**src/rtl/shift_pkg.sv**
```systemverilog
// Shared types and constants for the multi-pass shift sequencer.
package shift_pkg;

  localparam int N_DEF     = 16;
  localparam int AMT_W_DEF = 6;
  localparam int MAX_STEP  = 15;

  typedef enum logic [1:0] {
    IDLE  = 2'd0,
    SHIFT = 2'd1,
    DONE  = 2'd2
  } state_e;

endpackage

```
**src/rtl/shift_sequencer.sv**
```systemverilog
// Breaks a long logical shift into passes of at most MAX_STEP bits through an
// external combinational barrel shifter, then presents the result.
module shift_sequencer
  import shift_pkg::*;
#(
  parameter int N     = N_DEF,
  parameter int AMT_W = AMT_W_DEF
) (
  input  logic             clk,
  input  logic             rst_n,
  input  logic             req_valid,
  output logic             req_ready,
  input  logic [N-1:0]     req_data,
  input  logic [AMT_W-1:0] req_amount,
  input  logic             req_dir,
  output logic [N-1:0]     sh_in,
  output logic [3:0]       sh_amount,
  output logic             sh_select,
  input  logic [N-1:0]     sh_out,
  output logic             rsp_valid,
  input  logic             rsp_ready,
  output logic [N-1:0]     rsp_data,
  output logic [2:0]       rsp_passes
);

  state_e           state_q, state_d;
  logic [N-1:0]     work_q, work_d;
  logic [AMT_W-1:0] remain_q, remain_d;
  logic             dir_q, dir_d;
  logic [2:0]       passes_q, passes_d;

  logic [3:0]       chunk;
  logic [AMT_W-1:0] remain_left;

  // Chunk never exceeds remain, so the subtraction cannot wrap.
  always_comb begin
    chunk       = (remain_q > AMT_W'(MAX_STEP)) ? 4'(MAX_STEP) : 4'(remain_q);
    remain_left = remain_q - AMT_W'(chunk);
  end

  always_ff @(posedge clk or negedge rst_n) begin
    if (!rst_n) begin
      state_q  <= IDLE;
      work_q   <= '0;
      remain_q <= '0;
      dir_q    <= 1'b1;
      passes_q <= '0;
    end else begin
      state_q  <= state_d;
      work_q   <= work_d;
      remain_q <= remain_d;
      dir_q    <= dir_d;
      passes_q <= passes_d;
    end
  end

  always_comb begin
    state_d  = state_q;
    work_d   = work_q;
    remain_d = remain_q;
    dir_d    = dir_q;
    passes_d = passes_q;
    unique case (state_q)
      IDLE: begin
        if (req_valid) begin
          work_d   = req_data;
          remain_d = req_amount;
          dir_d    = req_dir;
          passes_d = '0;
          state_d  = (req_amount == '0) ? DONE : SHIFT;
        end
      end
      SHIFT: begin
        work_d   = sh_out;
        remain_d = remain_left;
        passes_d = passes_q + 3'd1;
        if (remain_left == '0) state_d = DONE;
      end
      DONE: begin
        if (rsp_ready) state_d = IDLE;
      end
      default: state_d = IDLE;
    endcase
  end

  // All outputs decode from registered state only.
  always_comb begin
    req_ready  = (state_q == IDLE);
    rsp_valid  = (state_q == DONE);
    rsp_data   = (state_q == DONE) ? work_q : '0;
    rsp_passes = (state_q == DONE) ? passes_q : '0;
    sh_in      = work_q;
    sh_select  = dir_q;
    sh_amount  = (state_q == SHIFT) ? chunk : 4'd0;
  end

endmodule

```
**config.mk**
```make
export PLATFORM = ihp-sg13g2
export DESIGN_NAME = shift_sequencer
export DESIGN_NICKNAME = d
export VERILOG_FILES = /design/src/rtl/shift_pkg.sv /design/src/rtl/shift_sequencer.sv
export SDC_FILE = /design/constraint.sdc
export NUM_CORES = 1
export LEC_CHECK = 0
export BUFFER_PORTS_ARGS = -buffer_cell sg13g2_buf_4
export CORE_MARGIN = 25
export CORE_UTILIZATION = 53
export CTS_BUF_LIST = sg13g2_buf_8
export DETAILED_ROUTE_END_ITERATION = 16
export PLACE_DENSITY_LB_ADDON = 0.25
export SLEW_MARGIN = 0
export SYNTH_ARGS = -nofsm -noshare
export SYNTH_HDL_FRONTEND = slang
export SYNTH_SLANG_ARGS = --single-unit
export TNS_END_PERCENT = 5
```
**constraint.sdc**
```tcl
create_clock -name clk -period 1.78 [get_ports clk]
set_clock_uncertainty 0.1 [all_clocks]
set_input_delay 0.356 -clock clk [delete_from_list [all_inputs] [get_ports clk]]
set_output_delay 0.356 -clock clk [all_outputs]
set_load 0.03 [all_outputs]
```
**ihp-sg13g2_excerpts/config.mk**
```make
# Excerpt of ihp-sg13g2/config.mk
# The design's config.mk overrides what is set with ?=.
export DONT_USE_CELLS += \
sg13g2_lgcp_1 \
sg13g2_sighold \
sg13g2_slgcp_1 \
sg13g2_dfrbp_2
export CORE_MARGIN ?= 17.5
export PLACE_DENSITY ?= 0.65
export MIN_ROUTING_LAYER    ?= Metal2
export MAX_ROUTING_LAYER    ?= Metal5
```
**ihp-sg13g2_excerpts/tech.lef**
```lef
# Excerpt of ihp-sg13g2/lef/sg13g2_tech.lef
LAYER Metal2
  TYPE ROUTING ;
  DIRECTION VERTICAL ;
  PITCH 0.48 ;
  WIDTH 0.20 ;
END Metal2
LAYER Metal3
  TYPE ROUTING ;
  DIRECTION HORIZONTAL ;
  PITCH 0.42 ;
  WIDTH 0.20 ;
END Metal3
LAYER Metal4
  TYPE ROUTING ;
  DIRECTION VERTICAL ;
  PITCH 0.48 ;
  WIDTH 0.20 ;
END Metal4
LAYER Metal5
  TYPE ROUTING ;
  DIRECTION HORIZONTAL ;
  PITCH 0.42 ;
  WIDTH 0.20 ;
END Metal5
# Excerpt of ihp-sg13g2/lef/sg13g2_stdcell.lef
SITE CoreSite
  CLASS CORE ;
  SIZE 0.48 BY 3.78 ;
END CoreSite
```
**ihp-sg13g2_excerpts/setRC.tcl**
```tcl
# Excerpt of ihp-sg13g2/setRC.tcl
# kohm/um and pF/um, for estimates until the routed wires are extracted.
set_layer_rc -layer Metal2 -resistance 2.53519E-03 -capacitance 1.69121E-04
set_layer_rc -layer Metal3 -resistance 1.54329E-03 -capacitance 1.82832E-04
set_layer_rc -layer Metal4 -resistance 6.31424E-04 -capacitance 1.66454E-04
set_layer_rc -layer Metal5 -resistance 6.84051E-04 -capacitance 8.57431E-05
set_wire_rc -signal -resistance 2.07259E-03 -capacitance 1.73072E-04
set_wire_rc -clock -resistance 2.48603E-03 -capacitance 1.44812E-04
```
**ihp-sg13g2_excerpts/cells.lib**
```liberty
/* Parts of the Liberty data used for synthesis and timing (excerpt, values as in the source).
   Cells: for some kinds of gate, the type with the most instances after synthesis of run 1. Some
   cells of the worst setup path after layout of run 1 are included. Delay tables are given for some
   arcs of that path. Further tables are examples, with their first few index points only. Other
   cells, attributes and tables are omitted. */
/* ihp-sg13g2/lib/sg13g2_stdcell_typ_1p20V_25C.lib */
library (sg13g2_stdcell_typ_1p20V_25C) {
  delay_model : table_lookup;
  capacitive_load_unit (1,pf);
  leakage_power_unit : "1pW";
  time_unit : "1ns";
  voltage_unit : "1V";
  input_threshold_pct_fall : 50;
  input_threshold_pct_rise : 50;
  nom_temperature : 25;
  nom_voltage : 1.2;
  output_threshold_pct_fall : 50;
  output_threshold_pct_rise : 50;
  slew_lower_threshold_pct_fall : 20;
  slew_lower_threshold_pct_rise : 20;
  slew_upper_threshold_pct_fall : 80;
  slew_upper_threshold_pct_rise : 80;
  operating_conditions (sg13g2_stdcell_typ_1p20V_25C) {
    process : 1;
    temperature : 25;
    voltage : 1.2;
  }
  lu_table_template (TIMING_DELAY_7x7ds1) {
    variable_1 : input_net_transition;
    variable_2 : total_output_net_capacitance;
  }
  power_lut_template (passive_POWER_7x1ds1) {
    variable_1 : input_transition_time;
  }
  cell (sg13g2_and2_1) {
    area : 9.072;
    cell_leakage_power : 137.61;
    pin (X) {
      direction : "output";
      function : "(A*B)";
      timing () {
        related_pin : "B";
        timing_sense : positive_unate;
        timing_type : combinational;
        cell_rise (TIMING_DELAY_7x7ds1) {
          index_1 ("0.0186, 0.0966, 0.174, 0.3294, 0.6408, 1.263, 2.5074");
          index_2 ("0.001, 0.0234, 0.039, 0.0648, 0.108, 0.18, 0.3");
          values ( \
            "0.0708644, 0.139707, 0.183297, 0.254913, 0.374553, 0.573992, 0.906072", \
            "0.101782, 0.171414, 0.21506, 0.286705, 0.406499, 0.60576, 0.938076", \
            "0.12286, 0.19369, 0.237393, 0.309169, 0.428788, 0.628273, 0.960245", \
            "0.153264, 0.226618, 0.270243, 0.341977, 0.461873, 0.661303, 0.993491", \
            "0.194895, 0.275986, 0.319144, 0.390797, 0.510158, 0.709518, 1.04161", \
            "0.249501, 0.343695, 0.388548, 0.460117, 0.57928, 0.778562, 1.11102", \
            "0.321032, 0.436225, 0.485923, 0.559083, 0.679413, 0.879465, 1.2122" \
          );
        }
      }
    }
    pin (A) {
      direction : "input";
      capacitance : 0.00254256;
    }
    pin (B) {
      direction : "input";
      capacitance : 0.00253612;
    }
  }
  cell (sg13g2_buf_4) {
    area : 14.5152;
    pin (X) {
      direction : "output";
      function : "A";
      timing () {
        related_pin : "A";
        timing_sense : positive_unate;
        timing_type : combinational;
        cell_rise (TIMING_DELAY_7x7ds1) {
          index_1 ("0.0186, 0.0966, 0.174, 0.3294, 0.6408, 1.263, 2.5074");
          index_2 ("0.001, 0.0936, 0.156, 0.2592, 0.432, 0.72, 1.2");
          values ( \
            "0.0708627, 0.146472, 0.190494, 0.262318, 0.382614, 0.582578, 0.915767", \
            "0.112562, 0.189354, 0.233147, 0.305124, 0.425221, 0.625319, 0.958699", \
            "0.142069, 0.221334, 0.264958, 0.336668, 0.456993, 0.657009, 0.989728", \
            "0.186016, 0.270647, 0.313167, 0.384914, 0.504516, 0.704125, 1.03711", \
            "0.250398, 0.343617, 0.387176, 0.458528, 0.576566, 0.774763, 1.10751", \
            "0.343592, 0.452729, 0.497676, 0.567669, 0.685707, 0.882699, 1.21466", \
            "0.476174, 0.609273, 0.659483, 0.731131, 0.84833, 1.04444, 1.3752" \
          );
        }
      }
    }
    pin (A) {
      direction : "input";
      capacitance : 0.00370215;
    }
  }
  cell (sg13g2_dfrbpq_1) {
    area : 48.9888;
    cell_leakage_power : 510.516;
    pin (Q) {
      direction : "output";
      function : "IQ";
    }
    pin (CLK) {
      direction : "input";
      capacitance : 0.00276968;
      internal_power () {
        rise_power (passive_POWER_7x1ds1) {
          index_1 ("0.0186, 0.0966, 0.174");
          values ( \
            "0.0110468, 0.0106605, 0.0106869" \
          );
        }
      }
    }
    pin (D) {
      direction : "input";
      capacitance : 0.00141962;
    }
    pin (RESET_B) {
      direction : "input";
      capacitance : 0.00508666;
    }
    ff (IQ,IQN) {
      clear : "RESET_B'";
      clocked_on : "CLK";
      next_state : "D";
    }
  }
  cell (sg13g2_inv_1) {
    area : 5.4432;
    pin (Y) {
      direction : "output";
      function : "!(A)";
      timing () {
        related_pin : "A";
        timing_sense : negative_unate;
        timing_type : combinational;
        cell_fall (TIMING_DELAY_7x7ds1) {
          index_1 ("0.0186, 0.0966, 0.174, 0.3294, 0.6408, 1.263, 2.5074");
          index_2 ("0.001, 0.0234, 0.039, 0.0648, 0.108, 0.18, 0.3");
          values ( \
            "0.0198838, 0.0721482, 0.106608, 0.163526, 0.258838, 0.417664, 0.68239", \
            "0.0396842, 0.11785, 0.155482, 0.21366, 0.309006, 0.467732, 0.732414", \
            "0.0504068, 0.151895, 0.196172, 0.259858, 0.357974, 0.517016, 0.781368", \
            "0.0639681, 0.20284, 0.259958, 0.33725, 0.447722, 0.613551, 0.87889", \
            "0.0825663, 0.278092, 0.355484, 0.457674, 0.59548, 0.788178, 1.07181", \
            "0.10692, 0.382434, 0.493138, 0.633677, 0.820791, 1.06594, 1.40599", \
            "0.138582, 0.518518, 0.678865, 0.883179, 1.1421, 1.4823, 1.92415" \
          );
        }
      }
    }
    pin (A) {
      direction : "input";
      capacitance : 0.00286745;
    }
  }
  cell (sg13g2_mux2_1) {
    area : 18.144;
    cell_leakage_power : 246.339;
    pin (X) {
      direction : "output";
      function : "(!S*A0)+(S*A1)";
    }
    pin (A0) {
      direction : "input";
      capacitance : 0.00278055;
    }
    pin (A1) {
      direction : "input";
      capacitance : 0.00288461;
    }
    pin (S) {
      direction : "input";
      capacitance : 0.00505031;
    }
  }
  cell (sg13g2_o21ai_1) {
    area : 9.072;
    cell_leakage_power : 126.64;
    pin (Y) {
      direction : "output";
      function : "!((A1+A2)*B1)";
    }
    pin (A1) {
      direction : "input";
      capacitance : 0.00337155;
    }
    pin (A2) {
      direction : "input";
      capacitance : 0.0033406;
    }
    pin (B1) {
      direction : "input";
      capacitance : 0.00320963;
    }
  }
}
```
== Word-level counts from Yosys, hierarchy flattened ==
Index checks and enable logic that the tools add are counted.

* Register bits after elaboration: 28
* Bits in latches: 0
* RAM bits: 0
* ROM bits: 0
* Bits of input ports: 43
* Output and inout bits: 42
* Word-level logic and storage cells: 35
* Memories: 0

* Add/sub/neg operators: 2
* $mul: 0
* Divide/modulo/power cells: 0
* Order comparisons: 1
* Equal/unequal tests: 5
* Shifts and indexed selects: 0
* Mux-type cells: 15
* Bitwise logic cells: 0
* Reductions and logical operators: 7

{| class="wikitable"
|+ Operator list
! operator !! count
|-
| $mux 16 || 2
|-
| $pmux 16 s2 || 1
|-
| $logic_not 6->1 || 2
|-
| $pmux 6 s2 || 1
|-
| $mux 2 || 4
|-
| $mux 4 || 2
|-
| $gt 6x4->1 const B || 1
|-
| $mux 3 || 2
|-
| $mux 6 || 1
|-
| $pmux 2 s3 || 1
|-
| $pmux 3 s2 || 1
|-
| $sub 6x4->6 || 1
|-
| $ne 2x2->1 const B || 2
|-
| $reduce_and 2->1 || 2
|-
| $add 3x1->3 const B || 1
|-
| $reduce_and 3->1 || 1
|-
| $eq 2x1->1 const B || 1
|-
| $eq 2x2->1 const B || 1
|-
| $logic_not 2->1 || 1
|-
| $ne 2x1->1 const B || 1
|-
| $reduce_bool 2->1 || 1
|}

== Logic depth before layout (Yosys ltp) ==
Gate-level depths: netlist of run 1.

* Depth in word-level cells: 6
* Gate-level depth with buffers: 7
* Gate-level depth less buffers: 4

== Worst setup path after synthesis of run 1 ==
OpenSTA, ideal clock, no wires.

* Path type: register to output
* Start point: register state_q[1]
* End point: output rsp_data[10]
* Arrival time: 0.810 ns
* Data required time: 1.324 ns
* Slack: 0.514 ns
* Stages on the path, launching flop included: 5
* Buffers on the path: 1
* Cell sequence: dfrbpq_1 inv_1 nor2_1 buf_1 and2_1

* Longest elaborated chain between the ends: 2

{| class="wikitable"
|+ RTL lines
! what !! line !! source
|-
| start, declared || shift_sequencer.sv:26 || <nowiki>state_e state_q, state_d;</nowiki>
|-
| start signal, assigned || shift_sequencer.sv:49 || <nowiki>state_q <= state_d;</nowiki>
|-
| $eq 2x2->1 || -- ||
|-
| net rsp_valid || shift_sequencer.sv:20 || <nowiki>output logic rsp_valid,</nowiki>
|-
| $mux 16 || shift_sequencer.sv:90 || <nowiki>rsp_data = (state_q == DONE) ? work_q : '0;</nowiki>
|-
| end, declared || shift_sequencer.sv:22 || <nowiki>output logic [N-1:0] rsp_data,</nowiki>
|}

The timed path passes the listed nets, and every way through them passes these cells.

== Worst setup path after layout of run 1 ==
* Start point: register state_q[1]
* End point: output rsp_data[3]

* Longest elaborated chain between the ends: 2

{| class="wikitable"
|+ RTL lines
! what !! line
|-
| $eq 2x2->1 || shift_sequencer.sv:90
|-
| $mux 16 || shift_sequencer.sv:90
|}

Every way passes these cells.

== The excerpt's cells in the synthesized netlist of run 1 ==
{| class="wikitable"
|+ Cells by type
! library cell !! count !! area of all instances (sq um)
|-
| mux2_1 || 32 || 580.6
|-
| dfrbpq_1 || 28 || 1,371.7
|-
| and2_1 || 20 || 181.4
|-
| o21ai_1 || 13 || 117.9
|-
| inv_1 || 9 || 49.0
|-
| types not in the excerpt (22) || 50 || 638.6
|-
| all cells || 152 || 2,939.3
|}

== Cell delays on the worst setup path of the routed design of run 1 ==
Loads are pin plus wire capacitance. Wire resistance can move a delay away from a plain table lookup.

* Path type: register to output
* Launch clock arrival: 0.1443 ns

{| class="wikitable"
|+ Arcs
! library cell !! pins !! edges !! input wire delay (ns) !! input slew (ns) !! fanout !! output load (pF) !! cell delay (ns)
|-
| dfrbpq_1 || CLK to Q || rise to rise || 0.0000 || 0.0300 || 6 || 0.0285 || 0.2412
|-
| inv_1 || A to Y || rise to fall || 0.0001 || 0.1212 || 3 || 0.0132 || 0.0896
|-
| nor2_1 || A to Y || fall to rise || 0.0000 || 0.0664 || 7 || 0.0350 || 0.2587
|-
| buf_1 || A to X || rise to rise || 0.0005 || 0.2975 || 8 || 0.0330 || 0.2226
|-
| and2_1 || B to X || rise to rise || 0.0004 || 0.1413 || 1 || 0.0078 || 0.1354
|-
| buf_4 || A to X || rise to rise || 0.0001 || 0.0459 || 1 || 0.0351 || 0.1129
|}

* Arrival time: 1.2068 ns
* Data required time: 1.3240 ns
* Slack: 0.1172 ns

==> out/results.ini, run 1 <==
[timing]
slew_headroom_pct=83.77
report.final.setup_viol=0
tns_ps=0
hold_viol_final=0
fin_crit_sh_pct=93.42
rsz0062_at_grt=no
period_needed_ps=1663
tightestPinTransition_ps=406.9
drv_fanout=0
fmax_mhz=601.4
slew_violations=0

[die]
taps=0
num_io_pins=85
dieArea_um2=15490
core_um2=5309
row_count=19
dieWidth_um=124.5
die_h_um=124.5
start_util_pct=55.37

[detailed_routing]
postRouteAntennaNets=0
vias=1486
drc=0
wire_per_inst_um=32.57
drt_iter0_drc=96
via_per_inst=6.090
firstDrtPassIters=4
wl_um=7947

[cells_and_area]
multiInputGateArea_um2=1319
seq_area_um2=1372
syn2layout_area_growth_pct=42.59
fillers=216
diodes=0
final_cell_mix=buf_4, mux2_1, dfrbpq_1
layout_commonest_cell=buf_4
drive_gt1_share_pct=40.57
fin_nets=289

[grt]
gr-total-overflow=0
grt_pass1_wl_um=11810
grt_max_degree=9
grt_usage_pct=7.039
grt_pass1_vias=1538
antenna_found_initial=0

[cts]
cts.sinks=28
cts_tree=done
cts_resized=0
cts_buffers=5
clkLatencyLatePin_ps=140
cts_htree_levels=2
cts_hold_buf=0
cts.reportedPaths.clkPinSlew_ps=30
cts_setup_buffers=0
cts.path.max_buffers=2
root_buffer=buf_8

[worst_setup_path]
timing.rr.start=state_q[0]
crit_required_ps=1320
r2r_end=sh_in[4]
start_kind=register
cp.arrival_ps=1210
end_kind=output port
path_class=reg2out
crit_path_max_fanout=8
r2r_slack_ps=440
r2r.worst_path.cells=5

[synth]
syn_inst=152
synth_area_um2=2939
synth.distinct_cells=27
syn_area_per_cell_um2=19.34
ys_ff_latch=28
yosys_warnings=1
synth_nets=195
synth-seq-area-share_pct=46.67
ys.flop_type=dfrbpq_1

[placement]
place.gp.congestion=0.5731
hpwl_um=6799
portBuffers=84

[run_status]
status=completed

[worst_hold_path]
min_path_cells=2
hold_class=reg2reg
hp-start=sh_select
hold_end=sh_select

[power]
ir_drop_mv=4.363
power_mw=3.561
pwr_density_cell_nw_per_um2=849.7
power_leakage_nw=112.3

[run]
max-cap-violations=0

## worst max-delay path by stage
stage | from | end | slack [ps] | cells after the start
2_1_floorplan | state_q[1] | rsp_data[10] | 510 | 4
5_1_grt | state_q[1] | rsp_data[3] | 2 | 5
6_report | state_q[1] | rsp_data[3] | 120 | 5
3_5_place_dp | state_q[1] | rsp_data[3] | 270 | 5
3_3_place_gp | state_q[1] | rsp_data[3] | 390 | 5
4_1_cts | state_q[1] | rsp_data[3] | 110 | 5
## cells by family (layout without fill, tap and decap cells)
kind of cell	after synthesis	in the layout	synth area share, %
xor+xnor	1	1	0.4938
flops	28	28	46.67
buf+inv	17	109	8.457
mux	32	32	19.75
simple gates	49	49	16.48
compound gates	25	25	8.147
## flip-flops by register name, summed over array words and instances, names as in the netlist
name	count
remain_q	6
sh_in	16
sh_select	1
passes_q	3
state_q	2
## through the flow
step | utilization [%] | setup slack, ps | area, µm² | cells | hold WS [ps]
2_1_floorplan | - | 513.7 | 2939 | 152 | 162.5
3_3_place_gp | 76.73 | 391.0 | 4073 | 239 | 171.3
3_5_place_dp | 76.73 | 272.9 | 4073 | 239 | 194.9
4_1_cts | 78.95 | 109.2 | 4191 | 244 | 201.4
5_1_grt | 78.95 | 1.540 | 4191 | 244 | 212.9
6_report | 78.95 | 117.2 | 4191 | 244 | 193.0
## critical path, cell delays in order (launching register included)
cell and delay [ps]:
dfrbpq_1 240, inv_1 90, nor2_1 260, buf_1 220
and2_1 140, buf_4 110
## area by class of cell
type,count,area share [%]
Multi-Input combinational cell,107,31.47
Sequential cell,28,32.73
Inverter,9,1.169
Timing Repair Buffer,95,31.82
Clock buffer,5,2.814
## per-layer routing
layer / vias up / wire length, µm / track usage (%)
Metal5: - / 0 / 0
Metal3: 36 / 3213 / 9.845
Metal1: 741 / - / -
Metal4: 0 / 220 / 0.1779
Metal2: 709 / 4513 / 19.28
## cell usage after synthesis, types with 2 or more instances
cell      instances  area [µm²]
and2_1           20       181.4
nor2_2            2       21.77
nand4_1           2       21.77
nor4_2            2       43.55
dfrbpq_1         28        1372
nor2_1            4       29.03
buf_8             4       94.35
a221oi_1          2       29.03
nand2_1           4       29.03
nand2b_1          2       18.14
o21ai_1          13       117.9
buf_16            2       90.72
mux2_1           32       580.6
nand3_1           4       36.29
buf_1             2       14.52
inv_1             9       48.99
a21oi_1           9       81.65
nor2b_1           2       18.14
## power breakdown
| part | switching, mW | internal (mW) |
|---|---|---|
| clock network | 0.145 | 0.208 |
| registers | 0.174 | 1.28 |
| logic | 0.905 | 0.847 |
Note: power is estimated with default switching activity, not from simulation.
==> run 2, diff against run 1 <==
- PLACE_DENSITY: not set -> 0.95
- PLACE_DENSITY_LB_ADDON: 0.25 -> not set
- SLEW_MARGIN: 0 -> 20
==> out/results.ini, run 2 (synthesis gave the netlist of run 1 again) <==
[worst_setup_path]
cp_top_family=buffers and inverters
crit_path_max_fanout=8  ; unchanged
crit_path_start=state_q[1]
crit_slowest_cell=dfrbpq_1
timing.rr.start=state_q[1]
crit_chain=inv_1, nor2_1, buf_1, and2_1, buf_4
path_class=reg2out
crit_required_ps=1320  ; about the same
slowest_delay_ps=240  ; -20 ps
worst-path-buf-inv=3  ; unchanged
cp.arrival_ps=1140  ; -70 ps
end_kind=output port
start_kind=register

[die]
num_io_pins=85  ; unchanged
taps=0  ; unchanged
dieArea_um2=15490  ; unchanged
dieWidth_um=124.5  ; unchanged
die_h_um=124.5  ; unchanged
row_count=19  ; unchanged
core_um2=5309  ; unchanged
start_util_pct=55.37  ; unchanged

[placement]
portBuffers=84  ; unchanged
place.gp.congestion=0.6254  ; +9.1%
pre_cts_slack_ps=329.1  ; +56.19 ps
hpwl_um=6620  ; -2.6%

[cells_and_area]
layout_commonest_cell=buf_4
diodes=0  ; unchanged
syn2layout_area_growth_pct=41.98
final_cell_mix=buf_4, mux2_1, dfrbpq_1
fillers=231  ; +6.9%
largest_reg_flops=16  ; unchanged
fin_nets=291  ; +0.69%
drive_gt1_share_pct=39.43  ; -1.1 points

[run]
max-cap-violations=0  ; unchanged

[worst_hold_path]
hp-start=remain_q[5]
hold_class=reg2reg

[detailed_routing]
route.metal3.wl_um=3810  ; +19%
drc=0  ; unchanged
wl_metal2_um=3562  ; -21%
firstDrtPassIters=5  ; +1
postRouteAntennaNets=0  ; unchanged
wl_metal4_um=179  ; -19%
drt_iter0_drc=66  ; -31%
wire_per_inst_um=30.70  ; -5.7%
vias=1441  ; -3.0%
topRoutingLayerUsed=Metal4
wl_um=7552  ; -5.0%
via_per_inst=5.858  ; -3.8%

[timing]
slew_headroom_pct=89.20  ; +5.4 points
tightestPinTransition_ps=270.7  ; -136.2 ps
drv_fanout=0  ; unchanged
layout_setup_ws_ps=180.1  ; +62.87 ps
period_needed_ps=1600  ; -62.87 ps
tns_ps=0  ; unchanged
fin_crit_sh_pct=89.88  ; -3.5 points
fmax_mhz=625.0  ; +3.9%
hold_viol_final=0  ; unchanged
report.final.setup_viol=0  ; unchanged
rsz0062_at_grt=no
slew_violations=0  ; unchanged

[cts]
cts_setup_buffers=0  ; unchanged
cts.reportedPaths.clkPinSlew_ps=30  ; about the same
cts.path.max_buffers=2  ; unchanged
cts_resized=0  ; unchanged
cts_buffers=5  ; unchanged
cts_htree_levels=2  ; unchanged
cts_tree=done
root_buffer=buf_8
clkLatencyLatePin_ps=140  ; about the same
cts.sinks=28  ; unchanged
cts_hold_buf=0  ; unchanged

[grt]
gr-total-overflow=0  ; unchanged
grt_pass1_wl_um=11300  ; -4.3%
grt_usage_pct=6.774  ; -0.27 points
grt_max_degree=9  ; unchanged
antenna_found_initial=0  ; unchanged
grt_pass1_vias=1526  ; -0.78%

[run_status]
status=completed

[power]
ir_drop_mv=4.543  ; +4.1%
power_leakage_nw=109.3  ; -2.6%
pwr_density_cell_nw_per_um2=839.5  ; -1.2%

[run 2: area by class of cell]
| cell class | instances | area (µm²) | area share (%) |
|---|---|---|---|
| clock buffers | 5 | 117.9 | 2.826 |
| inverters | 9 | 48.99 | 1.174 |
| multi-input cells | 107 | 1319 | 31.61 |
| flip-flops and latches | 28 | 1372 | 32.87 |
| repair buffers | 97 | 1315 | 31.52 |
[run 2: through the flow]
step | hold WS, ps | utilization [%] | instances | cell area, µm² | power [mW]
2_1_floorplan | 162.5 | - | 152 | 2939 | 2.604
3_3_place_gp | 172.2 | 76.38 | 241 | 4055 | 3.123
3_5_place_dp | 196.9 | 76.38 | 241 | 4055 | 3.173
4_1_cts | 204.9 | 78.61 | 246 | 4173 | 3.526
5_1_grt | 228.0 | 78.61 | 246 | 4173 | 3.681
6_report | 205.8 | 78.61 | 246 | 4173 | 3.503
[run 2: final timing paths]
| kind | endpoint | slack (ps) | cells after the start |
|---|---|---|---|
| worst max register to register | sh_in[11] | 460 | 5 |
| worst max-delay path | rsp_data[7] | 180 | 5 |
| worst min register to register | remain_q[5] | 210 | 2 |
| min in group asynchronous | remain_q[5] | 320 | 1 |
| max in group asynchronous | sh_in[5] | 980 | 2 |
| worst min-delay path | remain_q[5] | 210 | 2 |
[run 2: metal layers]
layer   up-vias  global-route usage [%]
Metal3       44                   12.12
Metal5        -                       0
Metal4        0                       0
Metal2      656                   15.27
Metal1      741                       -
[run 2: worst register-to-register path, delay by kind of cell, from the launching register on]
| kind | cells | stage delay (ps) |
|---|---|---|
| AND/OR/NAND/NOR | 1 | 170 |
| multiplexers | 2 | 330 |
| flip-flops | 1 | 240 |
| buffers and inverters | 2 | 370 |
[run 2: power breakdown]
part | switching [mW] | total, mW | internal, mW
sequential | 0.172 | 1.45 | 1.28
combinational | 0.886 | 1.70 | 0.816
clock | 0.140 | 0.347 | 0.207
